===== src/rtl/keypad_pkg.sv =====
// Shared types and default dimensions for the matrix keypad scanner.
package keypad_pkg;

  // Scanner FSM states.
  typedef enum logic [1:0] {
    SCAN     = 2'd0,
    DEBOUNCE = 2'd1,
    HELD     = 2'd2,
    RELEASE  = 2'd3
  } scan_state_t;

  // Default keypad geometry and debounce length (in tick periods).
  localparam int DEF_ROWS      = 4;
  localparam int DEF_COLS      = 4;
  localparam int DEF_DEB_TICKS = 20;

endpackage : keypad_pkg


===== src/rtl/sync_2ff.sv =====
// Two-flop synchronizer for asynchronous pin inputs. The reset value is a
// parameter so idle-high (pulled-up) pins can start in their idle state.
module sync_2ff #(
  parameter int               WIDTH   = 1,
  parameter logic [WIDTH-1:0] RST_VAL = '0
) (
  input  logic             clk,
  input  logic             rst,
  input  logic [WIDTH-1:0] d,
  output logic [WIDTH-1:0] q
);

  logic [WIDTH-1:0] meta;

  // Two-stage capture of the asynchronous input.
  always_ff @(posedge clk) begin
    // NOTE: non-blocking assignments make meta and q update together at the
    // edge, so q takes the old meta and the chain really is two flops deep.
    if (rst) begin
      meta <= RST_VAL;
      q    <= RST_VAL;
    end else begin
      meta <= d;
      q    <= meta;
    end
  end

endmodule : sync_2ff


===== src/rtl/keypad_scanner.sv =====
// Row-scanning 4x4 keypad reader: drives one row low per scan step, samples
// the synchronized columns on each tick, debounces press and release over
// DEB_TICKS ticks and emits a one-cycle key_valid pulse with the key code.
module keypad_scanner
  import keypad_pkg::*;
#(
  parameter int ROWS      = DEF_ROWS,
  parameter int COLS      = DEF_COLS,
  parameter int DEB_TICKS = DEF_DEB_TICKS
) (
  input  logic                          clk,
  input  logic                          rst,
  input  logic                          tick,
  input  logic [COLS-1:0]               col_in,
  output logic [ROWS-1:0]               row_out,
  output logic [$clog2(ROWS*COLS)-1:0]  key_code,
  output logic                          key_valid,
  output logic                          key_held
);

  localparam int RW     = (ROWS > 1) ? $clog2(ROWS) : 1;
  localparam int CW     = (COLS > 1) ? $clog2(COLS) : 1;
  localparam int CODE_W = $clog2(ROWS*COLS);
  localparam int CNT_W  = $clog2(DEB_TICKS + 1);
  localparam logic [CNT_W-1:0] DEB_MAX = CNT_W'(DEB_TICKS);

  // Synchronized column lines (active-low).
  logic [COLS-1:0] col_s;

  sync_2ff #(
    .WIDTH   (COLS),
    .RST_VAL ({COLS{1'b1}})
  ) u_col_sync (
    .clk (clk),
    .rst (rst),
    .d   (col_in),
    .q   (col_s)
  );

  scan_state_t     state, state_n;
  logic [RW-1:0]   row_idx, row_n;
  logic [CNT_W-1:0] cnt, cnt_n, cnt_inc;
  logic [RW-1:0]   cand_row, cand_row_n;
  logic [CW-1:0]   cand_col, cand_col_n;
  logic [CODE_W-1:0] code_n;
  logic            valid_n, held_n;
  logic            hit;
  logic [CW-1:0]   hit_col;

  function automatic logic [RW-1:0] next_row(input logic [RW-1:0] r);
    return (r == RW'(ROWS - 1)) ? '0 : r + 1'b1;
  endfunction

  function automatic logic [CODE_W-1:0] key_of(input logic [RW-1:0] r,
                                               input logic [CW-1:0] c);
    return CODE_W'(r) * CODE_W'(COLS) + CODE_W'(c);
  endfunction

  // Press detection: any low column; the lowest-index low column wins.
  always_comb begin
    hit     = ~&col_s;
    hit_col = '0;
    for (int c = COLS - 1; c >= 0; c--) begin
      if (!col_s[c]) hit_col = CW'(c);
    end
  end

  // Debounce counter increment, saturating at DEB_TICKS.
  assign cnt_inc = (cnt == DEB_MAX) ? cnt : cnt + 1'b1;

  // Next-state and next-output logic; everything acts only on tick cycles.
  always_comb begin
    // NOTE: every variable gets its hold value first, so no path through the
    // case below can leave one unassigned and infer a latch.
    state_n    = state;
    row_n      = row_idx;
    cnt_n      = cnt;
    cand_row_n = cand_row;
    cand_col_n = cand_col;
    code_n     = key_code;
    valid_n    = 1'b0;
    held_n     = key_held;

    if (tick) begin
      unique case (state)
        SCAN: begin
          if (hit) begin
            cand_row_n = row_idx;
            cand_col_n = hit_col;
            cnt_n      = CNT_W'(1);
            if (DEB_TICKS == 1) begin
              state_n = HELD;
              code_n  = key_of(row_idx, hit_col);
              valid_n = 1'b1;
              held_n  = 1'b1;
            end else begin
              state_n = DEBOUNCE;
            end
          end else begin
            row_n = next_row(row_idx);
          end
        end

        DEBOUNCE: begin
          if (hit && hit_col == cand_col) begin
            cnt_n = cnt_inc;
            if (cnt_inc == DEB_MAX) begin
              state_n = HELD;
              code_n  = key_of(cand_row, cand_col);
              valid_n = 1'b1;
              held_n  = 1'b1;
            end
          end else begin
            // Lost or changed contact: rescan the same row on the next tick.
            state_n = SCAN;
            cnt_n   = '0;
          end
        end

        HELD: begin
          if (!hit) begin
            if (DEB_TICKS == 1) begin
              state_n = SCAN;
              held_n  = 1'b0;
              row_n   = next_row(row_idx);
              cnt_n   = '0;
            end else begin
              state_n = RELEASE;
              cnt_n   = CNT_W'(1);
            end
          end
        end

        RELEASE: begin
          if (!hit) begin
            cnt_n = cnt_inc;
            if (cnt_inc == DEB_MAX) begin
              state_n = SCAN;
              held_n  = 1'b0;
              row_n   = next_row(row_idx);
              cnt_n   = '0;
            end
          end else begin
            // Re-contact during release is bounce: back to HELD, no new pulse.
            state_n = HELD;
            cnt_n   = '0;
          end
        end
      endcase
    end
  end

  // State and registered outputs; row_out is decoded from the next row index.
  always_ff @(posedge clk) begin
    if (rst) begin
      state     <= SCAN;
      row_idx   <= '0;
      cnt       <= '0;
      cand_row  <= '0;
      cand_col  <= '0;
      key_code  <= '0;
      key_valid <= 1'b0;
      key_held  <= 1'b0;
      row_out   <= ~ROWS'(1);
    end else begin
      state     <= state_n;
      row_idx   <= row_n;
      cnt       <= cnt_n;
      cand_row  <= cand_row_n;
      cand_col  <= cand_col_n;
      key_code  <= code_n;
      key_valid <= valid_n;
      key_held  <= held_n;
      row_out   <= ~(ROWS'(1) << row_n);
    end
  end

endmodule : keypad_scanner


===== config.mk =====
export PLATFORM = ihp-sg13g2
export DESIGN_NAME = keypad_scanner
export DESIGN_NICKNAME = d
export VERILOG_FILES = /design/src/rtl/keypad_pkg.sv /design/src/rtl/sync_2ff.sv /design/src/rtl/keypad_scanner.sv
export SDC_FILE = /design/constraint.sdc
export NUM_CORES = 1
export LEC_CHECK = 0
export ABC_AREA = 1
export BUFFER_PORTS_ARGS = -buffer_cell sg13g2_buf_2
export CORE_MARGIN = 22
export CORE_UTILIZATION = 45
export CTS_CLUSTER_DIAMETER = 40
export DETAILED_ROUTE_END_ITERATION = 12
export PLACE_DENSITY = 0.68
export SLEW_MARGIN = 15
export SYNTH_ARGS = -nofsm -noshare
export SYNTH_HDL_FRONTEND = slang
export SYNTH_SLANG_ARGS = --single-unit

===== constraint.sdc =====
create_clock -name clk -period 1 [get_ports clk]
set_input_delay 0.1 -clock clk [delete_from_list [all_inputs] [get_ports clk]]
set_output_delay 0.1 -clock clk [all_outputs]
set_load 0.01 [all_outputs]

==> key figures <==
Logic synthesis
  – Synthesized-area fraction occupied by and/or/nand/nor cells: a little over a quarter
  – Synth area leader: dfrbpq_1
  – Netlist Area Pre-Place: around 2800 sq um
  – Post-synthesis compound-gate area fraction: 11.4%
  – XOR/XNOR share of the synthesized area: under 10%
  – Largest family of logic cells by synthesized area: simple AND/OR/NAND/NOR gates
  – Seq/Total Area, Yosys: a little over half
  – #FFs+latches synth: 31
  – Fraction of post-synthesis cell area in the top cell type by area: a little over half
  – Synth Area per Inst: 16.0 sq um
  – Mux share of post-synthesis cell area: 0%
  – Post-Syn Instances: between 150 and 200
  – Top cells by area, synth: dfrbpq_1 54%, nand2_1 6.2%, a21oi_1 5.8%
  – Distinct cells, synth: 24
  – Yosys Warn Count: 1

STA
  – Pins over their fanout limit: 0
  – Worst slew pin tran: 164 ps
  – Setup Skew: 2.28 ps
  – Unrepaired setup endpoints after global routing: true
  – Fin crit share: 110%
  – Setup-failing EPs final: 19
  – Achievable Freq: roughly 0.91 GHz
  – Final TNS setup: -1430 ps
  – Slew Limit Fails: 0
  – Fin worst setup slack: -103 ps
  – Final Hold Violating Endpoints: 0
  – Fin crit period: 1100 ps
  – Relative slew margins: between 90 and 100%
  – Worst hold slack: 34.1 ps

Layout
  – Ant. Diodes: 0
  – Layout cell share with drive strength beyond 1: about 29%
  – Post-Route Utilization: between 60% and 70%
  – Area of the multi-input gates: approximately 1200 sq um
  – FILL cells: 349
  – Register area: around 1500 sq um
  – Nets: approximately 290
  – Area grow syn2layout: 34.6%

CTS
  – Sink Count: 31
  – CTS tree: built
  – Max H-tree Level: 3
  – Max clock buf depth: 2
  – CTS clk-pin slew, worst paths: 40 ps
  – Total CTS buffers: 9
  – Clock Latency Late Sink: 220 ps
  – Clock root buffer: buf_4

Drt
  – Metal4 routed WL: approximately 130 um
  – Final ANT Viol Nets: 0
  – Routed WL: 4660 um
  – Metal2 Wirelength: around 2900 um
  – Via count: approximately 1300
  – Drt initial violations: 67
  – Number of iterations in the first detailed-routing pass: 4
  – Routed wl Metal3: approximately 1700 um
  – # DRC: 0
  – Avg WL per Cell: between 15 and 20 um
  – Vias per cell: 4.75

Place
  – Pre-CTS WS: -127 ps
  – Hpwl dp: approximately 3400 um
  – Routability cong.: 0.487
  – PortBufs: 16

Pwr
  – Tot Pwr: about 2700 uW
  – Worst IR drop on VDD: around 4400 uV
  – Internal: between 2000 and 2500 uW
  – Net Sw Power: 522 uW
  – Clock power frac: about 22%
  – Flop pwr share: between 60% and 70%
  – Net Sw Frac: between 10% and 20%
  – Pleak: 0.150 uW
  – PwrDens: about 730 nW/um^2
  – Gate power share: between 10% and 20%

Worst setup path
  – R2R depth: 11
  – CP Launch Type: flip-flop
  – Crit path max fanout: 5
  – Arrival time of the worst setup path: around 1200 ps
  – Critical Path RT: between 1000 and 1500 ps
  – Setup crit end kind: flip-flop
  – WS Path Type: reg -> reg

Outcome
  – Failing checks: setup timing
  – Status: finished with violations

Min path
  – Hold depth: 2
  – Worst min path class: in -> reg

Die
  – Initial Utilization: a little under half
  – Core area: 5950 sq um
  – Chip Width: roughly 120 um
  – Tapcells: 0
  – IO Pins: 17
  – Num rows: 20
  – DIE AREA: about 15000 sq um
  – Vert. Die Dim: 123 um

Run
  – Max Cap Viol: 0

Global route
  – First-pass GRT wire length: around 7400 um
  – Vias in the first global route: 1311
  – Pin count of the biggest net entering global routing: 9
  – Tot GR Track Use: under 10%
  – Grt ovf: 0
  – Antenna violations before repair: 0
cell usage in the layout, fill, tap and decap left out, drive strengths merged, types with 5 or more instances in the layout:
cell type	netlist	layout
dfrbpq	31	31
a21oi	20	20
nor2	12	12
nor3	5	5
o21ai	14	14
nand2b	14	14
nand2	34	34
inv	24	25
tiehi	1	31
nand3	10	10
buf	3	79
worst paths after layout:
check	end	slack (ps)	start
setup / recovery	cnt[0]	-100	u_col_sync.q[1]
hold / removal	u_col_sync.meta[0]	30	col_in[0]
setup reg to reg	cnt[0]	-100	u_col_sync.q[1]
hold reg to reg	u_col_sync.q[2]	270	u_col_sync.meta[2]
routing by layer:
layer   vias up  part of all wire [%]  global-route usage (%)
Metal1      781                     -                       -
Metal2      537                    61                    12.7
Metal3       25                    36                    5.97
Metal4        0                   2.8                       0
Metal5        -                     0                       0
stage by stage:
step | std cells | area, sq um
final | 283 | 3770
after global routing | 283 | 3770
after global placement | 259 | 3430
after floorplan | 205 | 3020
after detailed placement | 259 | 3430
after CTS | 277 | 3660
worst max-delay path: stages, from the launching register on:
cell and delay [ps]:
dfrbpq_2 190, nand2_2 60, buf_4 80, a21oi_2 70, nand2_2 60, nand2_2 40
nand3_1 90, buf_4 100, nand2b_2 70, buf_2 90, nand2b_1 70, a21oi_1 60
state kept, by name, summed over array words and instances (netlist names):
| register | cells |
|---|---|
| cand_col | 2 |
| cand_row | 2 |
| cnt | 5 |
| key_code | 4 |
| key_held | 1 |
| key_valid | 1 |
| row_idx | 2 |
| row_out | 4 |
| state | 2 |
| u_col_sync.meta | 4 |
| u_col_sync.q | 4 |
cell usage after synthesis:
master     n
a21oi_1   18
a21oi_2    2
buf_1      1
buf_2      1
buf_8      1
dfrbpq_1  31
inv_1     16
inv_2      5
inv_4      3
nand2_1   24
nand2_2   10
nand2b_1  11
nand2b_2   3
nand3_1   10
nand3b_1   1
nand4_1    3
nor2_1     9
nor2_2     3
nor2b_2    1
nor3_1     3
nor3_2     2
o21ai_1   14
tiehi      1
xor2_1     2
cell families after synthesis:
group | count (synthesis)
xor gates and xnor gates | 2
other | 1
DFF | 31
buffers and inverters | 27
and+or+nand+nor | 80
AOI/OAI and AO/OA | 34
power by group through the flow:
| stage | combinational [uW] | sequential (uW) | clock [uW] |
|---|---|---|---|
| after floorplan | 208 | 1790 | 0 |
| after global placement | 317 | 1780 | 0 |
| after detailed placement | 322 | 1790 | 0 |
| after CTS | 336 | 1770 | 635 |
| after global routing | 405 | 1780 | 686 |
| final | 362 | 1770 | 613 |
layout make-up:
type / instances / area share (%)
Tie cell: 31 / 5.96
Multi-Input combinational cell: 116 / 30.5
Timing Repair Buffer: 71 / 15.2
Clock buffer: 9 / 3.46
Sequential cell: 31 / 40.5
Inverter: 24 / 4.18
Clock inverter: 1 / 0.144
timing repair:
| item | CTS | global route |
|---|---|---|
| hold buffers | 0 | 1 |
| setup endpoints to repair | 19 | 23 |
| pin swaps | 11 | 13 |
| hold endpoints to repair | 0 | 1 |
| resized for setup | 9 | 14 |
| setup buffers | 8 | 6 |
(Power assumes the default switching activity.)
